This run uses the ASAP7 PDK with modified .lib files. The gates' delay, capacitance and power values were changed, so the results differ from those of the original ASAP7. The other PDK files (.lef, .gds, wire RC) are unchanged.

--- src/rtl/x_top_uart_rx_ctrl_if.sv ---
// Bus and receive-side signal bundle for the UART receive controller.
// The slave modport is the controller's view; master is the bus/receiver side.
interface x_top_uart_rx_ctrl_if;
    logic       i_rx_valid;
    logic [7:0] i_rx_data;
    logic       i_sel;
    logic       i_wr;
    logic [1:0] i_addr;
    logic [7:0] i_wdata;
    logic [7:0] o_rdata;
    logic       o_ack;
    logic       o_irq;

    // Access handshake: i_sel is a one-cycle request (no back-pressure);
    // o_ack pulses exactly one cycle later with o_rdata valid in that cycle.
    modport slave (
        input  i_rx_valid, i_rx_data, i_sel, i_wr, i_addr, i_wdata,
        output o_rdata, o_ack, o_irq
    );

    modport master (
        output i_rx_valid, i_rx_data, i_sel, i_wr, i_addr, i_wdata,
        input  o_rdata, o_ack, o_irq
    );
endinterface

--- src/rtl/x_top_uart_rx_ctrl.sv ---
// UART receive controller: byte FIFO for received data, a small register
// map (DATA/STATUS/CTRL/CLEAR) and a threshold/overflow level interrupt.
module x_top_uart_rx_ctrl #(
    parameter int p_depth = 4
) (
    input  logic                  i_clk,
    input  logic                  i_rst,
    x_top_uart_rx_ctrl_if.slave   bus
);
    localparam int pw = $clog2(p_depth);
    localparam int cw = $clog2(p_depth + 1);
    localparam logic [cw-1:0] full_cnt = cw'(p_depth);
    localparam logic [pw-1:0] last_ptr = pw'(p_depth - 1);

    logic [7:0]    mem [p_depth];
    logic [pw-1:0] rd_ptr, wr_ptr;
    logic [cw-1:0] count;
    logic          ovf, rx_en, irq_en;
    logic [3:0]    thresh;
    logic [7:0]    rdata;
    logic          ack;

    logic       rd_acc, wr_acc, is_empty, is_full;
    logic       pop, push, flush, ovf_clr, ovf_set, rx_take, irq;
    logic [4:0] eff_thresh;
    logic [7:0] status, ctrl_val, rd_mux;

    function automatic logic [pw-1:0] next_ptr(input logic [pw-1:0] p);
        return (p == last_ptr) ? '0 : p + 1'b1;
    endfunction

    always_comb begin
        rd_acc   = bus.i_sel & ~bus.i_wr;
        wr_acc   = bus.i_sel & bus.i_wr;
        is_empty = (count == '0);
        is_full  = (count == full_cnt);
        pop      = rd_acc && (bus.i_addr == 2'd0) && !is_empty;
        flush    = wr_acc && (bus.i_addr == 2'd3) && bus.i_wdata[0];
        ovf_clr  = wr_acc && (bus.i_addr == 2'd3) && bus.i_wdata[1];
        // rx_en is the registered value, so a byte arriving with a CTRL
        // write that disables reception is still taken.
        rx_take  = bus.i_rx_valid & rx_en;
        push     = rx_take & (!is_full | pop) & !flush;
        ovf_set  = rx_take & is_full & !pop & !flush;

        if (thresh == 4'd0)
            eff_thresh = 5'd1;
        else if ({1'b0, thresh} > 5'(p_depth))
            eff_thresh = 5'(p_depth);
        else
            eff_thresh = {1'b0, thresh};

        irq      = irq_en & ((5'(count) >= eff_thresh) | ovf);
        status   = {4'(count), irq, ovf, is_full, !is_empty};
        ctrl_val = {thresh, 2'b00, irq_en, rx_en};

        rd_mux = 8'h00;
        case (bus.i_addr)
            2'd0:    rd_mux = is_empty ? 8'h00 : mem[rd_ptr];
            2'd1:    rd_mux = status;
            2'd2:    rd_mux = ctrl_val;
            default: rd_mux = 8'h00;
        endcase
    end

    always_ff @(posedge i_clk) begin
        if (i_rst) begin
            rd_ptr <= '0;
            wr_ptr <= '0;
            count  <= '0;
            ovf    <= 1'b0;
            rx_en  <= 1'b0;
            irq_en <= 1'b0;
            thresh <= 4'd0;
            rdata  <= 8'h00;
            ack    <= 1'b0;
        end else begin
            ack <= bus.i_sel;
            if (bus.i_sel)
                rdata <= bus.i_wr ? 8'h00 : rd_mux;

            if (flush) begin
                rd_ptr <= '0;
                wr_ptr <= '0;
                count  <= '0;
            end else begin
                if (push) wr_ptr <= next_ptr(wr_ptr);
                if (pop)  rd_ptr <= next_ptr(rd_ptr);
                if (push && !pop)
                    count <= count + 1'b1;
                else if (pop && !push)
                    count <= count - 1'b1;
            end

            // A new overflow wins over a same-cycle clear request.
            if (ovf_set)
                ovf <= 1'b1;
            else if (ovf_clr)
                ovf <= 1'b0;

            if (wr_acc && bus.i_addr == 2'd2) begin
                rx_en  <= bus.i_wdata[0];
                irq_en <= bus.i_wdata[1];
                thresh <= bus.i_wdata[7:4];
            end
        end
    end

    // Storage is deliberately not reset; count gates all visibility.
    always_ff @(posedge i_clk) begin
        if (push && !i_rst)
            mem[wr_ptr] <= bus.i_rx_data;
    end

    assign bus.o_rdata = rdata;
    assign bus.o_ack   = ack;
    assign bus.o_irq   = irq;
endmodule

--- src/flat_wrapper.sv ---
// flat-port wrapper written by rule: the top's interface ports become plain ports
module x_top_uart_rx_ctrl_flat 
#(
    parameter int p_depth = 4
)
  (i_clk, i_rst, bus_i_rx_valid, bus_i_rx_data, bus_i_sel, bus_i_wr, bus_i_addr, bus_i_wdata, bus_o_rdata, bus_o_ack, bus_o_irq);
  x_top_uart_rx_ctrl_if bus_i ();
  input  logic i_clk;
  input  logic i_rst;
  input wire logic [$bits(bus_i.i_rx_valid)-1:0] bus_i_rx_valid;
  input wire logic [$bits(bus_i.i_rx_data)-1:0] bus_i_rx_data;
  input wire logic [$bits(bus_i.i_sel)-1:0] bus_i_sel;
  input wire logic [$bits(bus_i.i_wr)-1:0] bus_i_wr;
  input wire logic [$bits(bus_i.i_addr)-1:0] bus_i_addr;
  input wire logic [$bits(bus_i.i_wdata)-1:0] bus_i_wdata;
  output wire logic [$bits(bus_i.o_rdata)-1:0] bus_o_rdata;
  output wire logic [$bits(bus_i.o_ack)-1:0] bus_o_ack;
  output wire logic [$bits(bus_i.o_irq)-1:0] bus_o_irq;
  assign bus_i.i_rx_valid = bus_i_rx_valid;
  assign bus_i.i_rx_data = bus_i_rx_data;
  assign bus_i.i_sel = bus_i_sel;
  assign bus_i.i_wr = bus_i_wr;
  assign bus_i.i_addr = bus_i_addr;
  assign bus_i.i_wdata = bus_i_wdata;
  assign bus_o_rdata = bus_i.o_rdata;
  assign bus_o_ack = bus_i.o_ack;
  assign bus_o_irq = bus_i.o_irq;
  x_top_uart_rx_ctrl #(.p_depth(p_depth)) u_core (.i_clk(i_clk), .i_rst(i_rst), .bus(bus_i));
endmodule
--- config.mk ---
export PLATFORM = asap7
export DESIGN_NAME = x_top_uart_rx_ctrl_flat
export DESIGN_NICKNAME = d
export VERILOG_FILES = /design/src/rtl/x_top_uart_rx_ctrl_if.sv /design/src/rtl/x_top_uart_rx_ctrl.sv /design/src/flat_wrapper.sv
export SDC_FILE = /design/constraint.sdc
export NUM_CORES = 1
export LEC_CHECK = 0
export BUFFER_PORTS_ARGS = -buffer_cell BUFx2_ASAP7_75t_R
export CORE_UTILIZATION = 64
export CORNER = TC
export DETAILED_ROUTE_END_ITERATION = 8
export HOLD_SLACK_MARGIN = 6.0
export PLACE_DENSITY_LB_ADDON = 0.2
export SETUP_SLACK_MARGIN = 2.0
export SLEW_MARGIN = 20
export SYNTH_ARGS = -nofsm -noshare
export SYNTH_HDL_FRONTEND = slang
export SYNTH_SLANG_ARGS = --single-unit
export TC_NLDM_LIB_FILES = /design/modified/asap7sc7p5t_AO_RVT_TT_nldm_211120.lib /design/modified/asap7sc7p5t_INVBUF_RVT_TT_nldm_220122.lib /design/modified/asap7sc7p5t_OA_RVT_TT_nldm_211120.lib /design/modified/asap7sc7p5t_SIMPLE_RVT_TT_nldm_211120.lib /design/modified/asap7sc7p5t_SEQ_RVT_TT_nldm_220123.lib
--- constraint.sdc ---
# times in ps, capacitances in fF
create_clock -name i_clk -period 550 [get_ports i_clk]
set_input_delay 82.5 -clock i_clk [delete_from_list [all_inputs] [get_ports i_clk]]
set_output_delay 82.5 -clock i_clk [all_outputs]
set_load 0.5 [all_outputs]
--- asap7_excerpts/config.mk ---
# From asap7/config.mk (excerpt)
# A value set with ?= is a default, which the design's own settings replace.
export DONT_USE_CELLS          = *x1p*_ASAP7* *xp*_ASAP7*
export DONT_USE_CELLS          += SDF* ICG*
export MIN_ROUTING_LAYER       ?= M2
export MIN_CLK_ROUTING_LAYER   ?= M4
export MAX_ROUTING_LAYER       ?= M7
--- asap7_excerpts/tech.lef ---
# From asap7/lef/asap7_tech_1x_201209.lef (excerpt)
LAYER M1
  TYPE ROUTING ;
  DIRECTION VERTICAL ;
  PITCH 0.036 ;
  WIDTH 0.018 ;
END M1
LAYER M2
  TYPE ROUTING ;
  DIRECTION HORIZONTAL ;
  WIDTH 0.018 ;
  PITCH 0.045 0.036 ;
END M2
LAYER M3
  TYPE ROUTING ;
  DIRECTION VERTICAL ;
  PITCH 0.036 ;
  WIDTH 0.018 ;
END M3
LAYER M4
  TYPE ROUTING ;
  DIRECTION HORIZONTAL ;
  PITCH 0.048 ;
  WIDTH 0.024 ;
END M4
LAYER M5
  TYPE ROUTING ;
  DIRECTION VERTICAL ;
  PITCH 0.048 ;
  WIDTH 0.024 ;
END M5
LAYER M6
  TYPE ROUTING ;
  DIRECTION HORIZONTAL ;
  PITCH 0.064 ;
  WIDTH 0.032 ;
END M6
LAYER M7
  TYPE ROUTING ;
  DIRECTION VERTICAL ;
  PITCH 0.064 ;
  WIDTH 0.032 ;
  TYPE ROUTING ;
  DIRECTION VERTICAL ;
END M7
# From asap7/lef/asap7sc7p5t_28_R_1x_220121a.lef (excerpt)
SITE asap7sc7p5t
  CLASS CORE ;
  SIZE 0.054 BY 0.270 ;
END asap7sc7p5t
--- asap7_excerpts/setRC.tcl ---
# From asap7/setRC.tcl (excerpt)
# Resistance in kohm and capacitance in fF, per um of wire. Final timing uses extracted values instead.
set_layer_rc -layer M2 -resistance 4.62311E-02 -capacitance 1.84542E-01
set_layer_rc -layer M3 -resistance 3.63251E-02 -capacitance 1.53955E-01
set_layer_rc -layer M4 -resistance 2.03083E-02 -capacitance 1.89434E-01
set_layer_rc -layer M5 -resistance 1.93005E-02 -capacitance 1.71593E-01
set_layer_rc -layer M6 -resistance 1.18619E-02 -capacitance 1.76146E-01
set_layer_rc -layer M7 -resistance 1.25311E-02 -capacitance 1.47030E-01
set_wire_rc -signal -resistance 3.23151E-02 -capacitance 1.73323E-01
set_wire_rc -clock -resistance 5.13971E-02 -capacitance 1.44549E-01
--- asap7_excerpts/modified/cells.lib ---
/* modified .lib: these are not the original PDK's values */
/* An excerpt, not the whole library; the values are the modified ones that the flow read. It holds,
   for a selection of cell families, the type with the most instances after synthesis (run 1). It
   also covers part of the worst setup path after synthesis (run 1). Delay tables are given for some
   arcs of that path, cut to the rows and columns near its slews and loads. Of an arc's conditions,
   only those that set its delay on the path are kept. Further tables are examples, with their first
   few index points only. All files have the units and conditions of the first. Other cells,
   attributes and tables are omitted. */
/* /design/modified/asap7sc7p5t_AO_RVT_TT_nldm_211120.lib (modified) */
library (asap7sc7p5t_AO_RVT_TT_nldm_211120) {
  delay_model : table_lookup;
  capacitive_load_unit (1,ff);
  leakage_power_unit : "1pW";
  time_unit : "1ps";
  voltage_unit : "1V";
  nom_voltage : 0.7;
  lu_table_template (delay_template_7x7_x1) {
    variable_1 : input_net_transition;
    variable_2 : total_output_net_capacitance;
  }
  cell (AO21x1_ASAP7_75t_R) {
    area : 0.08748;
    leakage_power () {
      value : 197.773;
    }
    pin (Y) {
      direction : output;
      function : "(A1 * A2) + (B)";
      max_capacitance : 46.08;
      timing () {
        related_pin : "B";
        timing_sense : positive_unate;
        timing_type : combinational;
        when : "(!A1 * A2)";
        cell_fall (delay_template_7x7_x1) {
          index_1 ("5, 10");
          index_2 ("1.44, 2.88");
          values ( \
            "19.089, 23.3023", \
            "20.0879, 24.2987" \
          );
        }
      }
    }
    pin (A1) {
      direction : input;
      capacitance : 0.45594;
    }
    pin (A2) {
      direction : input;
      capacitance : 0.467416;
    }
    pin (B) {
      direction : input;
      capacitance : 0.468004;
    }
  }
}
/* /design/modified/asap7sc7p5t_INVBUF_RVT_TT_nldm_220122.lib (modified) */
library (asap7sc7p5t_INVBUF_RVT_TT_nldm_211120) {
  lu_table_template (delay_template_7x7_x1) {
    variable_1 : input_net_transition;
    variable_2 : total_output_net_capacitance;
  }
  cell (BUFx2_ASAP7_75t_R) {
    area : 0.0729;
    leakage_power () {
      value : 162.347;
    }
    pin (Y) {
      direction : output;
      function : "A";
      max_capacitance : 92.16;
    }
    pin (A) {
      direction : input;
      capacitance : 0.523593;
    }
  }
  cell (BUFx6f_ASAP7_75t_R) {
    area : 0.1458;
    pin (Y) {
      direction : output;
      function : "A";
      max_capacitance : 184.32;
      timing () {
        related_pin : "A";
        timing_sense : positive_unate;
        timing_type : combinational;
        cell_fall (delay_template_7x7_x1) {
          index_1 ("5, 10, 20");
          index_2 ("2.88, 5.76");
          values ( \
            "13.636, 15.5697", \
            "15.2098, 17.1451", \
            "18.2839, 20.1919" \
          );
        }
      }
    }
    pin (A) {
      direction : input;
      capacitance : 1.17881;
    }
  }
  cell (INVx1_ASAP7_75t_R) {
    area : 0.04374;
    leakage_power () {
      value : 61.3906;
    }
    pin (Y) {
      direction : output;
      function : "!A";
      max_capacitance : 46.08;
      timing () {
        related_pin : "A";
        timing_sense : negative_unate;
        timing_type : combinational;
        cell_rise (delay_template_7x7_x1) {
          index_1 ("5, 10, 20");
          index_2 ("0.72, 1.44");
          values ( \
            "5.38758, 7.67618", \
            "6.7855, 9.0604", \
            "9.0427, 11.9095" \
          );
        }
      }
    }
    pin (A) {
      direction : input;
      capacitance : 0.495942;
    }
  }
}
/* /design/modified/asap7sc7p5t_OA_RVT_TT_nldm_211120.lib (modified) */
library (asap7sc7p5t_OA_RVT_TT_nldm_211120) {
  lu_table_template (delay_template_7x7_x1) {
    variable_1 : input_net_transition;
    variable_2 : total_output_net_capacitance;
  }
  power_lut_template (power_template_7x7_x1) {
    variable_1 : input_transition_time;
    variable_2 : total_output_net_capacitance;
  }
  cell (OA21x2_ASAP7_75t_R) {
    area : 0.10206;
    leakage_power () {
      value : 154.705;
    }
    pin (Y) {
      direction : output;
      function : "(A1 * B) + (A2 * B)";
      max_capacitance : 92.16;
      timing () {
        related_pin : "A1";
        timing_sense : positive_unate;
        timing_type : combinational;
        cell_rise (delay_template_7x7_x1) {
          index_1 ("5, 10");
          index_2 ("1.44, 2.88, 5.76");
          values ( \
            "13.4623, 15.8161, 19.9015", \
            "14.433, 16.7852, 20.8655" \
          );
        }
      }
      internal_power () {
        related_pin : "B";
        when : "(!A1 * A2)";
        rise_power (power_template_7x7_x1) {
          index_1 ("5, 10, 20");
          index_2 ("1.44, 2.88, 5.76");
          values ( \
            "0.176781, 0.185324, 0.193991", \
            "0.173012, 0.181298, 0.190186", \
            "0.168753, 0.172589, 0.182243" \
          );
        }
      }
    }
    pin (A1) {
      direction : input;
      capacitance : 0.52695;
    }
    pin (A2) {
      direction : input;
      capacitance : 0.555646;
    }
    pin (B) {
      direction : input;
      capacitance : 0.544021;
    }
  }
}
/* /design/modified/asap7sc7p5t_SIMPLE_RVT_TT_nldm_211120.lib (modified) */
library (asap7sc7p5t_SIMPLE_RVT_TT_nldm_211120) {
  lu_table_template (delay_template_7x7_x1) {
    variable_1 : input_net_transition;
    variable_2 : total_output_net_capacitance;
  }
  power_lut_template (power_template_7x7_x1) {
    variable_1 : input_transition_time;
    variable_2 : total_output_net_capacitance;
  }
  cell (AND2x2_ASAP7_75t_R) {
    area : 0.08748;
    leakage_power () {
      value : 130.314;
    }
    pin (Y) {
      direction : output;
      function : "(A * B)";
      max_capacitance : 92.16;
    }
    pin (A) {
      direction : input;
      capacitance : 0.372161;
    }
    pin (B) {
      direction : input;
      capacitance : 0.405268;
    }
  }
  cell (AND5x2_ASAP7_75t_R) {
    area : 0.2916;
    pin (Y) {
      direction : output;
      function : "(A * B * C * D * E)";
      max_capacitance : 368.64;
      timing () {
        related_pin : "B";
        timing_sense : positive_unate;
        timing_type : combinational;
        cell_fall (delay_template_7x7_x1) {
          index_1 ("5, 10");
          index_2 ("5.76, 11.52");
          values ( \
            "22.3829, 29.509", \
            "23.6279, 30.7596" \
          );
        }
      }
    }
    pin (A) {
      direction : input;
      capacitance : 0.76801;
    }
    pin (B) {
      direction : input;
      capacitance : 0.730708;
    }
    pin (C) {
      direction : input;
      capacitance : 0.75292;
    }
    pin (D) {
      direction : input;
      capacitance : 0.729666;
    }
    pin (E) {
      direction : input;
      capacitance : 0.719899;
    }
  }
  cell (FAx1_ASAP7_75t_R) {
    area : 0.20412;
    leakage_power () {
      value : 210.067;
    }
    pin (CON) {
      direction : output;
      function : "(!A * !B) + (!A * !CI) + (!B * !CI)";
      max_capacitance : 46.08;
      timing () {
        related_pin : "CI";
        timing_sense : negative_unate;
        timing_type : combinational;
        when : "(A * !B)";
        cell_fall (delay_template_7x7_x1) {
          index_1 ("5, 10, 20");
          index_2 ("0.72, 1.44, 2.88");
          values ( \
            "9.74032, 12.6896, 18.478", \
            "10.8889, 13.8468, 19.6402", \
            "13.0309, 16.0074, 21.8662" \
          );
        }
      }
    }
    pin (SN) {
      direction : output;
      function : "(A * B * !CI) + (A * !B * CI) + (!A * B * CI) + (!A * !B * !CI)";
      max_capacitance : 46.08;
    }
    pin (A) {
      direction : input;
      capacitance : 1.42503;
    }
    pin (B) {
      direction : input;
      capacitance : 1.55743;
    }
    pin (CI) {
      direction : input;
      capacitance : 1.16568;
    }
  }
  cell (NAND2x1_ASAP7_75t_R) {
    area : 0.08748;
    leakage_power () {
      value : 114.957;
    }
    pin (Y) {
      direction : output;
      function : "(!A) + (!B)";
      max_capacitance : 46.08;
      timing () {
        related_pin : "B";
        timing_sense : negative_unate;
        timing_type : combinational;
        cell_rise (delay_template_7x7_x1) {
          index_1 ("10, 20, 40");
          index_2 ("0.72, 1.44");
          values ( \
            "11.1782, 14.4855", \
            "14.6392, 18.4579", \
            "19.5535, 24.7635" \
          );
        }
      }
      internal_power () {
        related_pin : "B";
        rise_power (power_template_7x7_x1) {
          index_1 ("5, 10");
          index_2 ("0.72, 1.44, 2.88");
          values ( \
            "0.275331, 0.286283, 0.295154", \
            "0.264499, 0.27308, 0.283006" \
          );
        }
      }
    }
    pin (A) {
      direction : input;
      capacitance : 1.00999;
    }
    pin (B) {
      direction : input;
      capacitance : 1.01014;
    }
  }
  cell (NOR2x1_ASAP7_75t_R) {
    area : 0.08748;
    leakage_power () {
      value : 70.574;
    }
    pin (Y) {
      direction : output;
      function : "(!A * !B)";
      max_capacitance : 46.08;
      timing () {
        related_pin : "B";
        timing_sense : negative_unate;
        timing_type : combinational;
        cell_rise (delay_template_7x7_x1) {
          index_1 ("10, 20");
          index_2 ("0.72, 1.44");
          values ( \
            "6.70228, 8.78329", \
            "8.47175, 10.9194" \
          );
        }
      }
    }
    pin (A) {
      direction : input;
      capacitance : 0.901224;
    }
    pin (B) {
      direction : input;
      capacitance : 0.915462;
    }
  }
  cell (OR3x1_ASAP7_75t_R) {
    area : 0.08748;
    leakage_power () {
      value : 127.435;
    }
    pin (Y) {
      direction : output;
      function : "(A) + (B) + (C)";
      max_capacitance : 46.08;
      timing () {
        related_pin : "C";
        timing_sense : positive_unate;
        timing_type : combinational;
        cell_fall (delay_template_7x7_x1) {
          index_1 ("5, 10");
          index_2 ("0.72, 1.44");
          values ( \
            "24.6053, 27.7514", \
            "25.5851, 28.7503" \
          );
        }
      }
    }
    pin (A) {
      direction : input;
      capacitance : 0.556018;
    }
    pin (B) {
      direction : input;
      capacitance : 0.519878;
    }
    pin (C) {
      direction : input;
      capacitance : 0.520147;
    }
  }
  cell (XOR2x2_ASAP7_75t_R) {
    area : 0.16038;
    leakage_power () {
      value : 251.26;
    }
    pin (Y) {
      direction : output;
      function : "(A * !B) + (!A * B)";
      max_capacitance : 92.16;
      timing () {
        related_pin : "A";
        timing_sense : positive_unate;
        timing_type : combinational;
        when : "!B";
        cell_rise (delay_template_7x7_x1) {
          index_1 ("5, 10");
          index_2 ("1.44, 2.88, 5.76");
          values ( \
            "18.8138, 22.0046, 27.473", \
            "19.7991, 22.9876, 28.4559" \
          );
        }
      }
    }
    pin (A) {
      direction : input;
      capacitance : 0.745878;
    }
    pin (B) {
      direction : input;
      capacitance : 0.787345;
    }
  }
}
/* /design/modified/asap7sc7p5t_SEQ_RVT_TT_nldm_220123.lib (modified) */
library (asap7sc7p5t_SEQ_RVT_TT_nldm_220123) {
  lu_table_template (delay_template_7x7) {
    variable_1 : input_net_transition;
    variable_2 : total_output_net_capacitance;
  }
  power_lut_template (passive_power_template_7x1) {
    variable_1 : input_transition_time;
  }
  cell (DFFHQNx1_ASAP7_75t_R) {
    area : 0.2916;
    leakage_power () {
      value : 273.387;
    }
    pin (QN) {
      direction : output;
      function : "IQN";
      max_capacitance : 46.08;
      timing () {
        related_pin : "CLK";
        timing_sense : non_unate;
        timing_type : rising_edge;
        cell_rise (delay_template_7x7) {
          index_1 ("5, 10");
          index_2 ("0.72, 1.44");
          values ( \
            "29.5379, 32.6079", \
            "30.6251, 33.6985" \
          );
        }
      }
    }
    pin (CLK) {
      direction : input;
      capacitance : 0.41302;
      internal_power () {
        when : "(!D * !QN)";
        fall_power (passive_power_template_7x1) {
          index_1 ("5, 10");
          values ( \
            "0.642697, 0.638854" \
          );
        }
      }
    }
    pin (D) {
      direction : input;
      capacitance : 0.486175;
    }
    ff (IQN,IQNN) {
      clocked_on : "CLK";
      next_state : "!D";
    }
  }
}
Results with the modified .lib:
Use of the excerpt's cells after synthesis (run 1)
Cells by type
  DFFHQNx1: number 57, area of all instances 16.621 µm²
  NAND2x1: number 49, area of all instances 4.287 µm²
  INVx1: number 41, area of all instances 1.793 µm²
  OA21x2: number 35, area of all instances 3.572 µm²
  BUFx2: number 21, area of all instances 1.531 µm²
  OR3x1: number 16, area of all instances 1.400 µm²
  NOR2x1: number 10, area of all instances 0.875 µm²
  AO21x1: number 8, area of all instances 0.700 µm²
  AND2x2: number 7, area of all instances 0.612 µm²
  BUFx6f: number 5, area of all instances 0.729 µm²
  XOR2x2: number 2, area of all instances 0.321 µm²
  AND5x2: number 1, area of all instances 0.292 µm²
  FAx1: number 1, area of all instances 0.204 µm²
  types not in the excerpt (18): number 78, area of all instances 9.754 µm²
  total: number 331, area of all instances 42.690 µm²

Slew, load and delay along the worst setup path after synthesis (run 1)
Ideal clock, no wire load.
Launch
  path type: input-to-reg
  arrival at the input port: 82.5 ps
Arc by arc
  BUFx6f: timing arc A to Y, edges fall to fall, slew at the input 0.0 ps, load capacitance 5.34 fF, cell delay 13.7 ps
  AND5x2: timing arc B to Y, edges fall to fall, slew at the input 9.3 ps, load capacitance 1.95 fF, cell delay 18.7 ps
  OR3x1: timing arc C to Y, edges fall to fall, slew at the input 9.4 ps, load capacitance 1.18 fF, cell delay 27.5 ps
  BUFx6f: timing arc A to Y, edges fall to fall, slew at the input 13.3 ps, load capacitance 5.32 fF, cell delay 17.9 ps
  AO21x1: timing arc B to Y, edges fall to fall, slew at the input 9.3 ps, load capacitance 1.92 fF, cell delay 21.4 ps
  NOR2x1: timing arc B to Y, edges fall to rise, slew at the input 14.4 ps, load capacitance 1.16 fF, cell delay 8.9 ps
  FAx1: timing arc CI to CON, edges rise to fall, slew at the input 11.2 ps, load capacitance 1.01 fF, cell delay 12.3 ps
  OR4x1: timing arc B to Y, edges fall to fall, slew at the input 21.2 ps, load capacitance 1.44 fF, cell delay 36.8 ps
  NAND2x1: timing arc B to Y, edges fall to rise, slew at the input 16.9 ps, load capacitance 0.46 fF, cell delay 12.2 ps
  AO21x1: timing arc A1 to Y, edges rise to rise, slew at the input 14.2 ps, load capacitance 0.49 fF, cell delay 14.2 ps
At the end point
  data arrival time: 266.1 ps
  required time: 540.4 ps
  setup slack: 274.3 ps

Results with the modified .lib:
==> flow_metrics.tcl, run 1 <==
set metrics [dict create \
    rsz0062_at_grt "no" \
    dieHeight_um 10.2 \
    worstReg2RegEnd "u_core.count[2]" \
    vias_per_cell 6.84 \
    fmax_mhz 3690 \
    synth_area_per_cell_um2 0.129 \
    critical_path_class "reg2out" \
    dp_hpwl_um 503 \
    drv_cap 0 \
    ios 33 \
    fin_crit_sh_pct 49.2 \
    slew_viol_final 0 \
    reg2regPathDepth 9 \
    cts_hold_buf 0 \
    grt_pass1_vias 2719 \
    startpoint_type "register" \
    grt_pass1_wl_um 1170 \
    layout_common_cells "DFFHQNx1 (57), NAND2x1 (49), INVx1 (42)" \
    cp-end-kind "output pin" \
    cts-buffers-inserted 9 \
    reg2reg_from "u_core.count[1]" \
    hold_slack_ps 30.4 \
    syn-instance-count 331 \
    cts_buffer_depth 2 \
    ys_types 31 \
    firstDrtPassIters 6 \
    yosysSeqAreaShare_pct 38.9 \
    hold_class "reg2reg" \
    leakage_nw 45.6 \
    avgRoutedWirePerCell_um 1.76 \
    grt_overflow_total 0 \
    cts_root_buf "BUFx2" \
    drc 0 \
    rows 29 \
    final-hold-violation-count 0 \
    fin_setup_tns_ps 0 \
    fin_crit_ps 271 \
    routed_wl_um 710 \
    cts.sinks 57 \
    vias 2756 \
    start_util_pct 67.3 \
    worstPathRequired_ps 468 \
    antenna_cells 0 \
    drive_gt1_share_pct 36.2 \
    insertion_delay_ps 50 \
    fin_util_pct 71.1 \
    core_um2 63.4 \
    synth_area_um2 42.7 \
    skew_ps 3.98 \
    post-cts-setup-buffer-count 0 \
    fp.dieArea_um2 103 \
    tritoncts "done" \
    htree_levels 3 \
    finalPower_mw 0.291 \
    outcome "completed" \
    crit_start "u_core.count[1]" \
    grt_max_degree 25 \
    tightest_slew_ps 121 \
    layout_commonest_cell "DFFHQNx1" \
    worst_ir_drop_vdd_v 0.00136 \
    r2r_slack_ps 314 \
    cts_resized 0 \
    power_density_nw_per_um2 6460 \
    postRouteAntennaNets 0 \
    worstPathArrival_ps 188 \
    nets 364 \
    synth-seq-cells 57 \
    drtIter0Drc 26 \
    grtUsageTotal_pct 9.02 \
    ys.warnings.count 1 \
    syn-num-nets 355 \
    area_growth_pct 5.57 \
    setup_viol 0 \
    gp_congestion 0.593 \
    die_w_um 10.2 \
    portBuffers 30 \
    maxSlewHeadroom_pct 62.3 \
    clk_pin_slew_worst_paths_ps 23 \
    path_max_fanout 6 \
    endpoint "bus_o_irq" \
]
==> synthesized netlist by cell type, drive strengths merged <==
cell type / number / share of area [%]
OR2: 7 / 1.4
OA211: 19 / 5.2
AO211: 4 / 2.2
BUF: 32 / 7.8
AND3: 7 / 1.4
XOR2: 2 / 0.75
OR4: 7 / 1.7
INV: 42 / 4.3
DFFHQN: 57 / 39
OAI21: 5 / 1.4
AO221: 1 / 0.34
AND2: 7 / 1.4
AND5: 2 / 0.96
OA21: 35 / 8.4
AND4: 2 / 0.48
AOI21: 2 / 0.55
OA222: 3 / 1.2
FA: 1 / 0.48
AOI211: 1 / 0.41
OAI22: 5 / 1.7
OR3: 16 / 3.3
AO32: 6 / 1.6
OA33: 1 / 0.34
NAND2: 49 / 10
NOR2: 10 / 2.0
AO21: 8 / 1.6
==> through the flow <==
stage               setup slack [ps]  instances  instance area [um2]
finish                           279        403                 45.1
global route                     270        403                 45.1
CTS                              280        403                 45.1
detailed placement               237        387                 43.3
global placement                 239        387                 43.3
floorplan                        274        331                 42.7
==> layer usage <==
layer	vias up	GRT usage (%)	wire length, um	part of all wire [%]
M7	-	0	0	0
M1	1130	-	-	-
M4	28	2.86	76	11
M6	0	0	0	0
M3	156	18.9	353	50
M2	1442	18.8	259	36
M5	0	3.36	20	2.8
==> area by class of cell <==
class	instances	area, um2
clock buffer	15	1.76
multi-input combinational	200	20.9
clock inverter	1	0.0437
fill	352	18.4
timing repair buffer	30	2.19
sequential	57	16.6
inverter	42	1.85
tap	58	1.69
==> worst min path at each step <==
stage                                       end  slack [ps]  cells past startpoint             startpoint
after floorplan           u_core.bus.o_rdata[4]          30                      1  u_core.bus.o_rdata[4]
after global placement    u_core.bus.o_rdata[5]          30                      1  u_core.bus.o_rdata[5]
after detailed placement  u_core.bus.o_rdata[4]          31                      1  u_core.bus.o_rdata[4]
after CTS                 u_core.bus.o_rdata[4]          30                      1  u_core.bus.o_rdata[4]
after global routing      u_core.bus.o_rdata[5]          32                      1  u_core.bus.o_rdata[5]
final                     u_core.bus.o_rdata[4]          30                      1  u_core.bus.o_rdata[4]
==> report_power, final <==
part	total [mW]	internal (mW)	switching [mW]
logic	0.0409	0.0252	0.0156
clock network	0.0918	0.0524	0.0393
registers	0.159	0.152	0.00713
total	0.291	0.229	0.0621
==> sequential cells by signal, indices dropped and copies added (netlist names), named ones only <==
name                count
u_core.bus.o_ack        1
u_core.bus.o_rdata      8
u_core.count            3
u_core.irq_en           1
u_core.mem             32
u_core.ovf              1
u_core.rd_ptr           2
u_core.rx_en            1
u_core.thresh           4
u_core.wr_ptr           2
==> logic make-up (layout without fill, tap and decap cells) <==
family	count (synthesis)	after routing	synth area share, %
AO/OA/AOI/OAI	90	90	25.0
XOR/XNOR	2	2	0.751
adder cells (fa/ha/maj)	1	1	0.478
buffers and inverters	74	88	12.1
flip-flops	57	57	38.9
AND/OR/NAND/NOR	107	107	22.8
==> critical path, stage by stage (launching register included) <==
cell and delay, ps:
DFFHQNx1 51, NAND2x1 26, AO21x1 21, OA211x2 24, BUFx2 16
Note: power is estimated with default switching activity, not from simulation.
==> run 2: changes to the inputs <==
--- a/config.mk
+++ b/config.mk
@@ -6,7 +6,7 @@
 export NUM_CORES = 1
 export LEC_CHECK = 0
 export BUFFER_PORTS_ARGS = -buffer_cell BUFx2_ASAP7_75t_R
-export CORE_UTILIZATION = 64
+export CORE_UTILIZATION = 53
 export CORNER = TC
 export DETAILED_ROUTE_END_ITERATION = 8
 export HOLD_SLACK_MARGIN = 6.0
==> constraint.sdc (replaced) <==
# times in ps, capacitances in fF
create_clock -name i_clk -period 220 [get_ports i_clk]
set_input_delay 33 -clock i_clk [delete_from_list [all_inputs] [get_ports i_clk]]
set_output_delay 33 -clock i_clk [all_outputs]
set_load 0.5 [all_outputs]
Results with the modified .lib:
==> run 2 against run 1 <==
Against the previous run: power increased by 150%; count of clock-buffer cells in the layout decreased by 2; clock power increased by 130%; register-to-register slack got worse by 300 ps; critical path depth increased by 1; die area increased by 17%; clock skew increased by 0.51 ps; sequential power increased by 150%; global-route usage decreased by 1.1 points; hold slack got worse by 16 ps; highest routed layer unchanged.
==> flow_metrics.tcl, run 2 (synthesized netlist as in run 1, its figures left out) <==
set metrics [dict create \
    outcome "completed" \
    fin_crit_ps 209 \
    p_sw_share_pct 23.0 \
    core_um2 77.0 \
    m4_usage_pct 2.68 \
    p_int_mw 0.556 \
    worst_ir_drop_vdd_v 0.00375 \
    drive_gt1_share_pct 43.5 \
    final-hold-violation-count 0 \
    fmax_mhz 4790 \
    ios 33 \
    layout_common_cells "DFFHQNx1 (56), BUFx2 (55), NAND2x1 (48)" \
    dp_hpwl_um 545 \
    start_util_pct 55.5 \
    cts_root_buf "BUFx2" \
    cp-end-kind "output pin" \
    maxSlewHeadroom_pct 75.3 \
    tightest_slew_ps 79.0 \
    wl_m3_um 347 \
    layout_commonest_cell "DFFHQNx1" \
    finalPower_mw 0.722 \
    min_path_cells 3 \
    dr_wl_m4_um 62 \
    slew_viol_final 0 \
    cts.sinks 57 \
    grtUsagem2_pct 18.4 \
    insertion_delay_ps 51 \
    fin_util_pct 62.9 \
    worstHoldStart "i_rst" \
    worstPathRequired_ps 187 \
    largest_reg_flops 32 \
    top_register "u_core.mem" \
    r2r_slack_ps 17 \
    dieHeight_um 11.0 \
    routed_wl_um 746 \
    rows 32 \
    fin_setup_tns_ps 0 \
    vias_per_cell 6.65 \
    cts-buffers-inserted 9 \
    hold_slack_ps 14.1 \
    routedLengthm2_um 305 \
    grt_pass1_wl_um 1230 \
    reg2reg_from "u_core.count[0]" \
    skew_ps 4.49 \
    seq_power_share_pct 54.8 \
    fin_crit_sh_pct 94.8 \
    grt_max_degree 17 \
    grtUsageTotal_pct 7.95 \
    rsz0062_at_grt "no" \
    firstDrtPassIters 4 \
    combPwrFrac_pct 15.4 \
    htree_levels 3 \
    multi_input_area_um2 21.0 \
    m3_usage_pct 14.7 \
    avgRoutedWirePerCell_um 1.67 \
    nets 403 \
    startpoint_type "register" \
    drc 0 \
    grt_overflow_total 0 \
    die_w_um 11.0 \
    critical_path_class "reg2out" \
    setup_viol 0 \
    path_max_fanout 4 \
    postRouteAntennaNets 0 \
    power_density_nw_per_um2 14900 \
    area_growth_pct 13.4 \
    drv_cap 0 \
    hold_class "in2reg" \
    fin_area_um2 48.4 \
    worstPathArrival_ps 176 \
    clockPowerShare_pct 29.8 \
    leakage_nw 51.8 \
    gp_congestion 0.543 \
    hold_end "u_core.bus.o_rdata[0]" \
    portBuffers 30 \
    vias 2977 \
    clk_pin_slew_worst_paths_ps 26 \
    p_switching_mw 0.166 \
    worstReg2RegEnd "u_core.count[2]" \
    tritoncts "done" \
    cts_buffer_depth 2 \
    register_area_um2 16.6 \
    top_usage_layer "M2" \
    drtIter0Drc 53 \
    fp.dieArea_um2 120 \
    fillers 423 \
    reg2regPathDepth 8 \
    grt_pass1_vias 2687 \
    place_area_um2 45.4 \
    antenna_cells 0 \
]
run 2: worst max path at each step:
stage | slack, ps | to | start
floorplan | -6 | u_core.count[2] | bus_i_sel
global placement | -3 | u_core.count[2] | bus_i_sel
detailed placement | -8 | u_core.count[2] | bus_i_sel
CTS | 4 | bus_o_irq | u_core.count[0]
global route | 4 | bus_o_irq | u_core.count[2]
finish | 11 | bus_o_irq | u_core.count[2]
run 2: final cells by class:
cell class / instances / area share [%]
clock buffers: 13 / 2.92
clock inverters: 3 / 0.542
multi-input cells: 200 / 43.3
flip-flops and latches: 57 / 34.4
well taps: 64 / 3.85
inverters: 42 / 3.82
repair buffers: 69 / 11.2
run 2: critical path, stage by stage (launching register included):
cell and delay [ps]:
DFFHQNx1 36, BUFx3 19, NAND2x1 12, OR2x2 21, OA211x2 21, BUFx2 16
run 2: power by group through the flow:
stage               Sequential (mW)  Combinational [mW]  Clock, mW
global route                  0.398               0.117      0.229
detailed placement            0.410               0.106          0
CTS                           0.396               0.111      0.217
floorplan                     0.409              0.0899          0
finish                        0.396               0.111      0.215
global placement              0.410               0.105          0
run 2: what timing repair did:
action | 4_1_cts | 5_1_grt
hold buffers | 15 | 1
setup endpoints to repair | 0 | 2
gates resized for setup | 0 | 2
setup buffers | 0 | 1
endpoints found under the hold margin | 31 | 1
run 2: routing by layer:
metal  vias to the layer above  share of wire [%]
M3                         149                 47
M6                           0                  0
M7                           -                  0
M4                          28                8.3
M1                        1208                  -
M2                        1592                 41
M5                           0                4.0
run 2: stage by stage:
| stage | instances | worst slack (ps) |
|---|---|---|
| CTS | 446 | 3.79 |
| finish | 448 | 11.4 |
| global placement | 415 | -3.18 |
| detailed placement | 415 | -7.86 |
| floorplan | 331 | -6.17 |
| global route | 448 | 3.87 |
==> run 3: changes to the inputs <==
--- a/config.mk
+++ b/config.mk
@@ -6,6 +6,7 @@
 export NUM_CORES = 1
 export LEC_CHECK = 0
 export BUFFER_PORTS_ARGS = -buffer_cell BUFx2_ASAP7_75t_R
+export CORE_ASPECT_RATIO = 1.75
 export CORE_UTILIZATION = 53
 export CORNER = TC
 export DETAILED_ROUTE_END_ITERATION = 8
Results with the modified .lib:
==> run 3 against run 2 <==
Against the previous run: sequential cell count unchanged; wire length up 2.8%; final area up 1.4%; clock skew down 1.7 ps; critical path type unchanged; largest cell class unchanged.
==> flow_metrics.tcl, run 3 (synthesized netlist as in run 1, its figures left out) <==
set metrics [dict create \
    outcome "completed" \
    worst_ir_drop_vdd_v 0.00475 \
    vias_per_cell 6.30 \
    p_sw_share_pct 21.3 \
    p_switching_mw 0.158 \
    drtIter0Drc 24 \
    tritoncts "done" \
    grtUsageTotal_pct 7.99 \
    cts.sinks 57 \
    finalPower_mw 0.742 \
    avgRoutedWirePerCell_um 1.64 \
    fmax_mhz 4800 \
    clockPowerShare_pct 31.2 \
    cts_buffer_depth 2 \
    insertion_delay_ps 50 \
    register_area_um2 16.6 \
    p_int_mw 0.584 \
    top_usage_layer "M3" \
    die_w_um 8.78 \
    tightest_slew_ps 64.3 \
    antenna_cells 0 \
    fin_crit_sh_pct 94.8 \
    startpoint_type "register" \
    drv_cap 0 \
    firstDrtPassIters 3 \
    min_path_cells 3 \
    layout_common_cells "DFFHQNx1 (57), NAND2x1 (49), BUFx2 (45)" \
    rows 43 \
    critical_path_class "reg2out" \
    multi_input_area_um2 20.9 \
    ios 33 \
    reg2regPathDepth 8 \
    grt_max_degree 25 \
    routed_wl_um 767 \
    worstPathArrival_ps 175 \
    nets 403 \
    reg2reg_from "u_core.count[0]" \
    portBuffers 30 \
    postRouteAntennaNets 0 \
    worstHoldStart "bus_i_sel" \
    path_max_fanout 3 \
    skew_ps 2.82 \
    maxSlewHeadroom_pct 79.9 \
    grt_overflow_total 0 \
    drc 0 \
    cts_resized 0 \
    combPwrFrac_pct 15.1 \
    rsz0062_at_grt "no" \
    fillers 435 \
    hold_slack_ps 17.5 \
    grt_pass1_vias 2787 \
    worstPathRequired_ps 187 \
    largest_reg_flops 32 \
    drive_gt1_share_pct 42.6 \
    htree_levels 3 \
    setup_viol 0 \
    grt_pass1_wl_um 1240 \
    fin_crit_ps 208 \
    leakage_nw 52.0 \
    m4_usage_pct 2.17 \
    grtUsagem2_pct 15.3 \
    clk_pin_slew_worst_paths_ps 15 \
    vias 2957 \
    fin_setup_tns_ps 0 \
    hold_end "u_core.bus.o_rdata[4]" \
    hold_class "in2reg" \
    top_register "u_core.mem" \
    final-hold-violation-count 0 \
    core_um2 78.4 \
    cts-buffers-inserted 9 \
    m3_usage_pct 17.6 \
    r2r_slack_ps 21 \
    slew_viol_final 0 \
    dieHeight_um 13.9 \
    worstReg2RegEnd "u_core.count[2]" \
    power_density_nw_per_um2 15100 \
    start_util_pct 54.5 \
    area_growth_pct 15.0 \
    fp.dieArea_um2 122 \
    gp_congestion 0.544 \
    layout_commonest_cell "DFFHQNx1" \
    fin_util_pct 62.7 \
    seq_power_share_pct 53.7 \
    dp_hpwl_um 561 \
    cts_root_buf "BUFx4" \
    cp-end-kind "output pin" \
]
[run 3: cell types whose count changed in the layout (fill, tap and decap cells not counted), sizes merged]
cell	change
INV	-1
[run 3: per-layer routing]
layer / vias up / wire [um]
M1: 1207 / -
M2: 1601 / 273
M3: 120 / 409
M4: 29 / 49
M5: 0 / 34
M6: 0 / 0
M7: - / 0
[run 3: final cells by class]
cell class	count	area share, %
clock buffer	13	3.36
clock inverter	2	0.267
inverter	42	3.77
multi-input combinational	200	42.6
sequential	57	33.8
tap	86	5.11
timing repair buffer	69	11.1
[run 3: power by group through the flow]
stage               clock [mW]  combinational [mW]  sequential [mW]
finish                   0.232               0.112            0.398
global route             0.241               0.118            0.400
CTS                      0.233               0.112            0.399
detailed placement           0               0.107            0.410
global placement             0               0.106            0.410
floorplan                    0              0.0899            0.409
[run 3: worst max-delay path: stages (launching register included)]
cell and delay [ps]:
DFFHQNx1 36, NAND2x1 15, BUFx3 19, AO21x1 16, OA211x2 23, BUFx2 16
[run 3: worst max path at each step]
| stage | to | start | depth (start not counted) |
|---|---|---|---|
| 6_report | bus_o_irq | u_core.count[0] | 5 |
| 5_1_grt | bus_o_irq | u_core.count[0] | 5 |
| 4_1_cts | bus_o_irq | u_core.count[2] | 5 |
| 3_5_place_dp | u_core.count[2] | bus_i_sel | 10 |
| 3_3_place_gp | u_core.count[2] | bus_i_sel | 10 |
| 2_1_floorplan | u_core.count[2] | bus_i_sel | 10 |
[run 3: per-stage QoR]
stage               cells  setup WS, ps  cell area, um2
floorplan             331         -6.17            42.7
global placement      436         0.347            46.0
detailed placement    436         -1.26            46.0
CTS                   467          6.51            48.9
global route          469          3.88            49.1
finish                469          11.5            49.1
[run 3: timing repair]
item	CTS	global route
hold buffers	14	1
setup buffers	2	1
endpoints found under the hold margin	30	1
setup endpoints to repair	1	1
